$ cat config.mk
export PLATFORM = asap7
export DESIGN_NAME = telemetry_rx
export DESIGN_NICKNAME = d
export VERILOG_FILES = /design/src/rtl/telemetry_pkg.sv /design/src/rtl/telem_uart_rx.sv /design/src/rtl/telemetry_rx.sv
export SDC_FILE = /design/constraint.sdc
export NUM_CORES = 1
export LEC_CHECK = 0
export ABC_AREA = 1
export BUFFER_PORTS_ARGS = -buffer_cell BUFx4_ASAP7_75t_R
export CAP_MARGIN = 10
export CORE_ASPECT_RATIO = 0.9
export CORE_MARGIN = 0.75
export CORE_UTILIZATION = 45
export CORNER = BC
export DETAILED_ROUTE_END_ITERATION = 10
export PLACE_DENSITY_LB_ADDON = 0.3
export SLEW_MARGIN = 20
export SYNTH_ARGS = -nofsm -noshare
export SYNTH_HDL_FRONTEND = slang
export SYNTH_SLANG_ARGS = --single-unit
$ cat constraint.sdc
# times in ps, capacitances in fF
create_clock -name clk -period 530 [get_ports clk]
set_clock_uncertainty 5 [all_clocks]
set_input_delay 53 -clock clk [delete_from_list [all_inputs] [get_ports clk]]
set_output_delay 53 -clock clk [all_outputs]
set_load 5 [all_outputs]
$ cat src/rtl/telemetry_pkg.sv
// Shared constants and types for the telemetry serial link (frame format, FSM encodings).
// The transmitter side imports the same delimiters, frame length and default baud divider.
package telemetry_pkg;

    localparam int DEFAULT_BAUD_DIV = 5208;
    localparam int DEFAULT_BYTE_TO  = 104167;
    localparam int FRAME_LEN        = 8;
    localparam logic [7:0] DELIM1   = 8'hAA;
    localparam logic [7:0] DELIM2   = 8'h55;

    typedef enum logic [2:0] {
        SYNC1, SYNC2, P1, P2, P3, P4, P5, P6
    } frame_state_t;

    typedef enum logic [2:0] {
        RX_WAIT_HIGH, RX_IDLE, RX_START, RX_DATA, RX_STOP
    } uart_state_t;

    typedef struct packed {
        frame_state_t frame;
        uart_state_t  uart;
    } rx_dbg_t;

    // Which 12-bit word a payload state belongs to: 0 batt_v, 1 avg_curr, 2 avg_torque.
    function automatic logic [1:0] word_index(input frame_state_t s);
        case (s)
            P1, P2:  return 2'd0;
            P3, P4:  return 2'd1;
            default: return 2'd2;
        endcase
    endfunction

endpackage

$ cat src/rtl/telem_uart_rx.sv
// 8N1 byte receiver: 2-flop synchronizer, mid-bit sampling, glitch-filtered start,
// one-cycle rdy on a good byte and byte_err on a low stop bit.
module telem_uart_rx
    import telemetry_pkg::*;
#(
    parameter int BAUD_DIV = DEFAULT_BAUD_DIV
) (
    input  logic        clk,
    input  logic        rst,
    input  logic        rx,
    output logic [7:0]  rx_data,
    output logic        rdy,
    output logic        byte_err,
    output uart_state_t dbg_state
);

    localparam int CW = $clog2(BAUD_DIV);
    localparam logic [CW-1:0] HALF_LAST = CW'(BAUD_DIV / 2 - 1);
    localparam logic [CW-1:0] FULL_LAST = CW'(BAUD_DIV - 1);
    localparam logic [CW-1:0] ARM_LAST  = CW'(2);

    uart_state_t   state, state_n;
    logic [1:0]    sync_q;
    logic          rx_s;
    logic [CW-1:0] baud_cnt;
    logic [2:0]    bit_cnt;
    logic [7:0]    shreg;
    logic          baud_done;

    assign rx_s      = sync_q[1];
    assign dbg_state = state;
    assign baud_done = (baud_cnt == ((state == RX_START) ? HALF_LAST : FULL_LAST));

    always_ff @(posedge clk) begin
        if (rst) state <= RX_WAIT_HIGH;
        else     state <= state_n;
    end

    // The synchronizer is preset high, so arming needs three high samples in a row
    // to be sure the real line (not the preset) is idle.
    always_comb begin
        state_n = state;
        case (state)
            RX_WAIT_HIGH: if (rx_s && baud_cnt == ARM_LAST) state_n = RX_IDLE;
            RX_IDLE:      if (!rx_s) state_n = RX_START;
            RX_START:     if (baud_done) state_n = rx_s ? RX_IDLE : RX_DATA;
            RX_DATA:      if (baud_done && bit_cnt == 3'd7) state_n = RX_STOP;
            RX_STOP:      if (baud_done) state_n = rx_s ? RX_IDLE : RX_WAIT_HIGH;
            default:      state_n = RX_WAIT_HIGH;
        endcase
    end

    always_ff @(posedge clk) begin
        if (rst) begin
            sync_q   <= 2'b11;
            baud_cnt <= '0;
            bit_cnt  <= '0;
            shreg    <= '0;
            rx_data  <= '0;
            rdy      <= 1'b0;
            byte_err <= 1'b0;
        end else begin
            sync_q   <= {sync_q[0], rx};
            rdy      <= 1'b0;
            byte_err <= 1'b0;
            case (state)
                RX_WAIT_HIGH: baud_cnt <= rx_s ? baud_cnt + CW'(1) : '0;
                RX_IDLE: begin
                    baud_cnt <= '0;
                    bit_cnt  <= '0;
                end
                default: baud_cnt <= baud_done ? '0 : baud_cnt + CW'(1);
            endcase
            if (state == RX_DATA && baud_done) begin
                shreg   <= {rx_s, shreg[7:1]};
                bit_cnt <= bit_cnt + 3'd1;
            end
            if (state == RX_STOP && baud_done) begin
                if (rx_s) begin
                    rdy     <= 1'b1;
                    rx_data <= shreg;
                end else begin
                    byte_err <= 1'b1;
                end
            end
        end
    end

endmodule

$ cat src/rtl/telemetry_rx.sv
// Telemetry frame receiver: reassembles AA 55 + six payload bytes into three 12-bit words,
// updating outputs only on a complete good frame and pulsing pkt_err on discarded frames.
module telemetry_rx
    import telemetry_pkg::*;
#(
    parameter int BAUD_DIV = DEFAULT_BAUD_DIV,
    parameter int BYTE_TO  = DEFAULT_BYTE_TO
) (
    input  logic        clk,
    input  logic        rst,
    input  logic        RX,
    output logic [11:0] batt_v,
    output logic [11:0] avg_curr,
    output logic [11:0] avg_torque,
    output logic        pkt_vld,
    output logic        pkt_err,
    output rx_dbg_t     dbg
);

    localparam int NUM_WORDS = (FRAME_LEN - 2) / 2;
    localparam int GW = $clog2(BYTE_TO + 1);
    localparam logic [GW-1:0] GAP_LIMIT = GW'(BYTE_TO);

    frame_state_t  state, state_n;
    logic [7:0]    rx_byte;
    logic          rdy, byte_err, timeout;
    logic [GW-1:0] gap_cnt;
    logic [3:0]    hi_q [NUM_WORDS];
    logic [7:0]    lo_q [NUM_WORDS-1];
    logic [1:0]    widx;
    logic          ld_hi, ld_lo, commit, err_n;
    uart_state_t   uart_state;

    telem_uart_rx #(.BAUD_DIV(BAUD_DIV)) u_uart (
        .clk       (clk),
        .rst       (rst),
        .rx        (RX),
        .rx_data   (rx_byte),
        .rdy       (rdy),
        .byte_err  (byte_err),
        .dbg_state (uart_state)
    );

    assign dbg     = '{frame: state, uart: uart_state};
    assign widx    = word_index(state);
    assign timeout = (state != SYNC1) && (gap_cnt == GAP_LIMIT);

    always_ff @(posedge clk) begin
        if (rst) state <= SYNC1;
        else     state <= state_n;
    end

    // A received byte takes priority over a coincident timeout.
    always_comb begin
        state_n = state;
        ld_hi   = 1'b0;
        ld_lo   = 1'b0;
        commit  = 1'b0;
        err_n   = 1'b0;
        if (rdy) begin
            case (state)
                SYNC1: if (rx_byte == DELIM1) state_n = SYNC2;
                SYNC2: begin
                    if (rx_byte == DELIM2)      state_n = P1;
                    else if (rx_byte != DELIM1) state_n = SYNC1;
                end
                P1, P3, P5: begin
                    if (rx_byte[7:4] == 4'h0) begin
                        ld_hi   = 1'b1;
                        state_n = (state == P1) ? P2 : (state == P3) ? P4 : P6;
                    end else begin
                        err_n   = 1'b1;
                        state_n = (rx_byte == DELIM1) ? SYNC2 : SYNC1;
                    end
                end
                P2: begin
                    ld_lo   = 1'b1;
                    state_n = P3;
                end
                P4: begin
                    ld_lo   = 1'b1;
                    state_n = P5;
                end
                default: begin
                    commit  = 1'b1;
                    state_n = SYNC1;
                end
            endcase
        end else if (byte_err || timeout) begin
            err_n   = (state != SYNC1) && (state != SYNC2);
            state_n = SYNC1;
        end
    end

    always_ff @(posedge clk) begin
        if (rst) begin
            gap_cnt    <= '0;
            batt_v     <= '0;
            avg_curr   <= '0;
            avg_torque <= '0;
            pkt_vld    <= 1'b0;
            pkt_err    <= 1'b0;
            for (int i = 0; i < NUM_WORDS; i++) hi_q[i] <= '0;
            for (int i = 0; i < NUM_WORDS - 1; i++) lo_q[i] <= '0;
        end else begin
            pkt_vld <= commit;
            pkt_err <= err_n;
            if (rdy || timeout || state == SYNC1) gap_cnt <= '0;
            else                                  gap_cnt <= gap_cnt + GW'(1);
            if (ld_hi) hi_q[widx]    <= rx_byte[3:0];
            if (ld_lo) lo_q[widx[0]] <= rx_byte;
            // The last low byte goes straight to the output so all three words land together.
            if (commit) begin
                batt_v     <= {hi_q[0], lo_q[0]};
                avg_curr   <= {hi_q[1], lo_q[1]};
                avg_torque <= {hi_q[2], rx_byte};
            end
        end
    end

endmodule

==> results of run 1 <==
[critical path, cell delays in order]
cell	delay [ps]
BUFx4	33
INVx1	98
OAI21x1	87
AOI21x1	23
[layer usage]
metal  share of wire [%]  up-vias
M1                     -     2262
M2                    43     2966
M3                    49      172
M4                   5.0       47
M5                   2.7        0
M6                     0        0
M7                     0        -
[kinds of logic (layout without fill, tap and decap cells)]
| kind of cell | after synthesis | count (layout) | synth area share, % |
|---|---|---|---|
| flops | 125 | 125 | 42.1 |
| buf+inv | 155 | 203 | 9.45 |
| simple gates | 241 | 241 | 27.6 |
| compound gates | 145 | 145 | 18.8 |
| xor+xnor | 11 | 11 | 2.04 |
[through the flow]
stage	std cells	hold WS, ps	util [%]	area, um^2	worst slack [ps]
final	821	7.01	51.6	97.6	253
after global routing	821	3.09	51.6	97.6	244
after CTS	821	5.59	51.6	97.6	259
after detailed placement	789	26.1	48.4	91.5	204
after global placement	789	25.5	48.4	91.5	208
after floorplan	677	25.4	-	86.6	323
[registers in the layout, indices dropped and copies added (netlist names), 2 cells and up]
| signal | flops |
|---|---|
| gap_cnt | 17 |
| u_uart.sync_q | 2 |
| lo_q | 16 |
| u_uart.bit_cnt | 3 |
| avg_torque | 12 |
| u_uart.rx_data | 8 |
| avg_curr | 12 |
| u_uart.dbg_state | 3 |
| batt_v | 12 |
| u_uart.baud_cnt | 13 |
| u_uart.shreg | 8 |
| state | 3 |
| hi_q | 12 |
[layout by cell type, fill, tap and decap left out, types with 17 or more instances in the layout]
cell type / count
AO32x1: 17
OAI21x1: 28
NAND2x1: 95
AOI21x1: 39
NOR2x1: 55
AO21x1: 17
INVx1: 120
OA211x2: 36
BUFx4: 47
DFFHQNx1: 125
AND3x1: 21
[area by class of cell]
cell class	instances	area (um^2)	area share [%]
clock buffer	27	5.64	5.78
clock inverter	5	0.394	0.403
inverter	125	5.61	5.75
multi-input combinational	397	42.0	43.0
sequential	125	36.5	37.4
tap	96	2.80	2.87
timing repair buffer	46	4.69	4.81
[worst max path at each step]
stage                                          end
finish              u_uart.baud_cnt[11]$_SDFF_PP0_
global route        u_uart.baud_cnt[11]$_SDFF_PP0_
CTS                 u_uart.baud_cnt[11]$_SDFF_PP0_
detailed placement  u_uart.baud_cnt[11]$_SDFF_PP0_
global placement    u_uart.baud_cnt[11]$_SDFF_PP0_
floorplan           u_uart.baud_cnt[11]$_SDFF_PP0_
[power by group through the flow]
stage | combinational [mW] | sequential (mW) | clock [mW]
2_1_floorplan | 0.0682 | 0.382 | 0
3_3_place_gp | 0.0701 | 0.384 | 0
3_5_place_dp | 0.0707 | 0.384 | 0
4_1_cts | 0.0709 | 0.373 | 0.457
5_1_grt | 0.0735 | 0.373 | 0.469
6_report | 0.0704 | 0.373 | 0.453
==> run_results.csv, run 1 <==
group,metric,value,unit
status,status,"completed",
sta,fmax,3610,MHz
critical_path,critical_path_class,"input port to flip-flop",
sta,hold_viol,0,
min_path,hp-start,"RX",
floorplanning,io_pins,47,
critical_path,r2r-start,"u_uart.rdy$_SDFF_PP0_",
sta,relSlewSlack,24.7,%
final_layout,areaGrowthSynthToFinish,12.7,%
critical_path,cp-start-kind,"input port",
min_path,hold_path_depth,2,
final_layout,n_antenna_cell,0,
synthesis,ys_top_cells_by_area,"DFFHQNx1, NAND2x1, INVx1, NOR2x1, AOI21x1",
floorplanning,fp.dieArea,236,um^2
synthesis,seq_area_frac_synth,42.1,%
synthesis,yosysUniqueCellTypes,31,
power,swShare,23.0,%
clocking,clk_pin_slew,10,ps
synthesis,synth_warnings,1,
placement,hpwl,965,um
critical_path,r2r-end,"avg_curr[1]$_SDFFE_PP0P_",
route,wirelength,1.35,mm
clocking,postCtsSetupRepairBufs,0,
synthesis,yosysMostFrequentCell,"DFFHQNx1",
clocking,postCtsHoldBufs,0,
floorplanning,die-height,14.7,um
floorplanning,dieWidth,16.1,um
synthesis,yosys-top-cells-count,"DFFHQNx1, INVx1, NAND2x1",
route,wl_m4,67,um
critical_path,crit_required,568,ps
synthesis,ys.flop_type,"DFFHQNx1",
synthesis,synthesis.area,86.6,um^2
power,total_power,0.896,mW
power,internal_power,0.691,mW
synthesis,synth-async-reset-ratio,0,%
power,p_clk_share,50.6,%
route,antenna_left,0,
global_routing,grt_pass1_vias,5127,
job,drv_cap,0,
floorplanning,std_cell_rows,48,
synthesis,synth_cells,677,
synthesis,synth_area_per_cell,0.128,um^2
clocking,cts.path.max_buffers,2,
critical_path,cp_max_fo,42,
power,max-vdd-ir-drop,0.00277,V
global_routing,grt_start_max_net_pins,74,
synthesis,post-synth-top-area-fraction,42.1,%
critical_path,cp.arrival,315,ps
final_layout,fillCellCount,923,
power,combPwrFrac,7.9,%
global_routing,global_route.usage.m4,2.54,%
floorplanning,core-area,189,um^2
critical_path,crit_path_start,"rst",
floorplanning,start_util,45.8,%
clocking,insertion_delay,61,ps
clocking,cts_resized,0,
clocking,h-tree-depth,4,
global_routing,grt_busiest_layer,"M2",
route,vias,5447,
final_layout,drive_above_1_share,22.2,%
synthesis,postSynthNetCount,680,
clocking,cts_tree,"built",
synthesis,synth-seq-cells,125,
global_routing,grt_pass1_wl,2.30,mm
final_layout,fin_nets,715,
min_path,min_path_type,"input port to flip-flop",
sta,timing.final.crit_share,52.3,%
route,dr.pass1.iters,3,
placement,portBuffers,46,
clocking,cts_sinks,125,
sta,rsz0062_at_grt,"false",
min_path,min_to,"u_uart.sync_q[0]$_SDFF_PP1_",
clocking,cts_root_buf,"BUFx4",
global_routing,gr-usage-all-layers,7.45,%
route,drt_iter0_drc,117,
placement,routabilityCongestion,0.526,
sta,layout_min_cycle_time,277,ps
sta,slew_viol_final,0,
global_routing,m3_usage,14.8,%
sta,timing.setup.tns,0,ps
route,wl_m3,665,um
global_routing,grt_overflow,0,
route,routedWlPerCell,1.64,um
power,p_switching,0.206,mW
sta,worstMarginPinSlew,241,ps
power,power.leakage,62.1,nW
route,wl_m2,578,um
synthesis,yosysTopAreaCell,"DFFHQNx1",
power,seqPwrFrac,41.6,%
critical_path,ff2ff_setup_slack,261,ps
clocking,cts_inserted_buffers,17,
critical_path,rr_worst_depth,3,
critical_path,end_kind,"flip-flop",
route,vias_per_cell,6.63,
route,route.detailed.drc,0,
global_routing,use_m2,16.5,%
power,p_per_area,9190,nW/um^2
sta,setup_viol,0,
No activity file was read; power rests on OpenSTA's default activity.
==> inputs of run 2 (changes only) <==
clock period = 260 ps   (was 530 ps; I/O delays follow)
==> run_results.csv, run 2 (synthesized netlist as in run 1, its figures left out) <==
group,metric,value,unit
final_layout,layout_commonest_cell,"DFFHQNx1",
critical_path,critPathCapture,"u_uart.rx_data[3]$_SDFFE_PP0P_",
critical_path,crit_family,"simple AND/OR/NAND/NOR gates",
final_layout,reg.largest.list,"gap_cnt (17), lo_q (16), u_uart.baud_cnt (13)",
route,antenna_left,0,
route,route.detailed.drc,0,
min_path,min_path_type,"input port to flip-flop",
global_routing,grt_overflow,0,
route,routedWlPerCell,1.64,um
final_layout,regMostFlops,"gap_cnt",
floorplanning,dieWidth,16.1,um
placement,dp.cells,797,
route,drt_iter0_drc,160,
clocking,cts.path.max_buffers,2,
global_routing,grt_pass1_vias,5164,
clocking,insertion_delay,61,ps
final_layout,fin_util,52.1,%
floorplanning,core-area,189,um^2
floorplanning,start_util,45.8,%
clocking,h-tree-depth,4,
critical_path,end_kind,"flip-flop",
clocking,cts_inserted_buffers,17,
final_layout,drive_above_1_share,23.4,%
route,vias_per_cell,6.54,
final_layout,instances_no_fill,832,
sta,worstMarginPinSlew,112,ps
critical_path,r2r-start,"u_uart.dbg_state[2]$_SDFFE_PP0P_",
clocking,cts_sinks,125,
final_layout,final_cell_mix,"DFFHQNx1, INVx1, NAND2x1",
critical_path,crit_required,301,ps
sta,timing.setup.tns,0,ps
sta,rsz0062_at_grt,"false",
critical_path,cp_slowest_cell,"DFFHQNx1",
critical_path,path_buf_inv,0,
clocking,cts_tree,"built",
sta,layout_min_cycle_time,227,ps
critical_path,critPathMaxStageDelay,58,ps
critical_path,worst-path-stages,9,
sta,slew_viol_final,0,
critical_path,crit_path_frequent_cell,"NAND2x1",
clocking,postCtsSetupRepairBufs,0,
clocking,cts_root_buf,"BUFx4",
sta,setup_viol,0,
placement,hpwl,992,um
route,wl_m2,575,um
job,drv_cap,0,
final_layout,fin_nets,726,
power,p_per_area,18600,nW/um^2
global_routing,grt_pass1_wl,2.33,mm
route,vias,5442,
critical_path,r2r-end,"u_uart.rx_data[3]$_SDFFE_PP0P_",
sta,timing.final.crit_share,87.3,%
floorplanning,fp.dieArea,236,um^2
floorplanning,die-height,14.7,um
critical_path,crit_path_start,"u_uart.dbg_state[2]$_SDFFE_PP0P_",
power,max-vdd-ir-drop,0.00682,V
route,dr.pass1.iters,4,
placement,routabilityCongestion,0.527,
final_layout,multi_input_area,42.0,um^2
critical_path,rr_worst_depth,9,
placement,portBuffers,46,
critical_path,ff2ff_setup_slack,33,ps
global_routing,gr-usage-all-layers,7.48,%
route,wirelength,1.36,mm
critical_path,critical_path_class,"flip-flop to flip-flop",
global_routing,grt_start_max_net_pins,74,
route,wl_m4,84,um
final_layout,fillCellCount,924,
sta,fmax,4410,MHz
route,wl_m3,669,um
clocking,clk_pin_slew,12,ps
floorplanning,io_pins,47,
final_layout,areaGrowthSynthToFinish,13.8,%
power,power.leakage,63.2,nW
status,status,"completed",
critical_path,cp-start-kind,"flip-flop",
sta,relSlewSlack,64.9,%
critical_path,path_cells,"NAND2x1 > NOR2x1 > NAND2x1 > NAND2x1 > NAND3x1 > NOR2x1 > NAND2x2 > NAND2x1 > AOI21x1",
clocking,cts_resized,0,
critical_path,cp.arrival,268,ps
floorplanning,std_cell_rows,48,
clocking,postCtsHoldBufs,3,
final_layout,n_antenna_cell,0,
critical_path,cp_max_fo,10,
final_layout,seqCellArea,36.5,um^2
sta,hold_viol,0,
final_layout,largest_reg_flops,17,
==> run 2: cell types whose count changed in the layout (fill, tap and decap cells not counted), moves of 2 or more <==
cell	previous run	this run
BUFx12	2	7
BUFx2	2	5
BUFx3	0	7
BUFx4f	3	0
BUFx24	3	1
==> run 2: area by class of cell <==
| type | instances | share of cell area [%] |
|---|---|---|
| inverter | 125 | 5.70 |
| sequential | 125 | 37.0 |
| multi-input combinational | 397 | 42.6 |
| clock inverter | 5 | 0.414 |
| timing repair buffer | 57 | 5.76 |
| clock buffer | 27 | 5.67 |
| tap | 96 | 2.84 |
==> run 2: tightest hold or removal path: cells and delay by family <==
family                 cells  cell delay [ps]
buffers and inverters      3               40
and+or+nand+nor            1               15
==> run 2: layer usage <==
| layer | up-vias | part of all wire (%) | global-route usage (%) |
|---|---|---|---|
| M1 | 2284 | - | - |
| M6 | 0 | 0 | 0 |
| M5 | 0 | 2.6 | 2.45 |
| M2 | 2936 | 42 | 17.0 |
| M3 | 178 | 49 | 14.6 |
| M4 | 44 | 6.2 | 2.50 |
| M7 | - | 0 | 0 |
==> run 2: worst min path at each step <==
stage                                startpoint                     endpoint  slack (ps)  cells past startpoint
floorplan           u_uart.sync_q[0]$_SDFF_PP1_  u_uart.sync_q[1]$_SDFF_PP1_          25                      1
global placement    u_uart.sync_q[0]$_SDFF_PP1_  u_uart.sync_q[1]$_SDFF_PP1_          26                      1
detailed placement  u_uart.sync_q[0]$_SDFF_PP1_  u_uart.sync_q[1]$_SDFF_PP1_          26                      1
CTS                                          RX  u_uart.sync_q[0]$_SDFF_PP1_           3                      4
global route                                 RX  u_uart.sync_q[0]$_SDFF_PP1_           1                      4
finish                                       RX  u_uart.sync_q[0]$_SDFF_PP1_           4                      4
==> run 2: power by group <==
group          switching, mW  internal, mW
registers             0.0171         0.743
clock network          0.306         0.614
logic                 0.0957        0.0539
total                  0.418          1.41
==> run 2: stage by stage <==
step | worst slack (ps) | total power [mW] | hold slack (ps) | area, um^2
3_3_place_gp | 38.7 | 0.929 | 26.3 | 92.3
4_1_cts | 34.1 | 1.84 | 2.99 | 98.5
2_1_floorplan | 52.6 | 0.917 | 25.4 | 86.6
6_report | 33.0 | 1.83 | 3.99 | 98.5
3_5_place_dp | 36.1 | 0.931 | 26.2 | 92.3
5_1_grt | 24.6 | 1.87 | 1.00 | 98.5
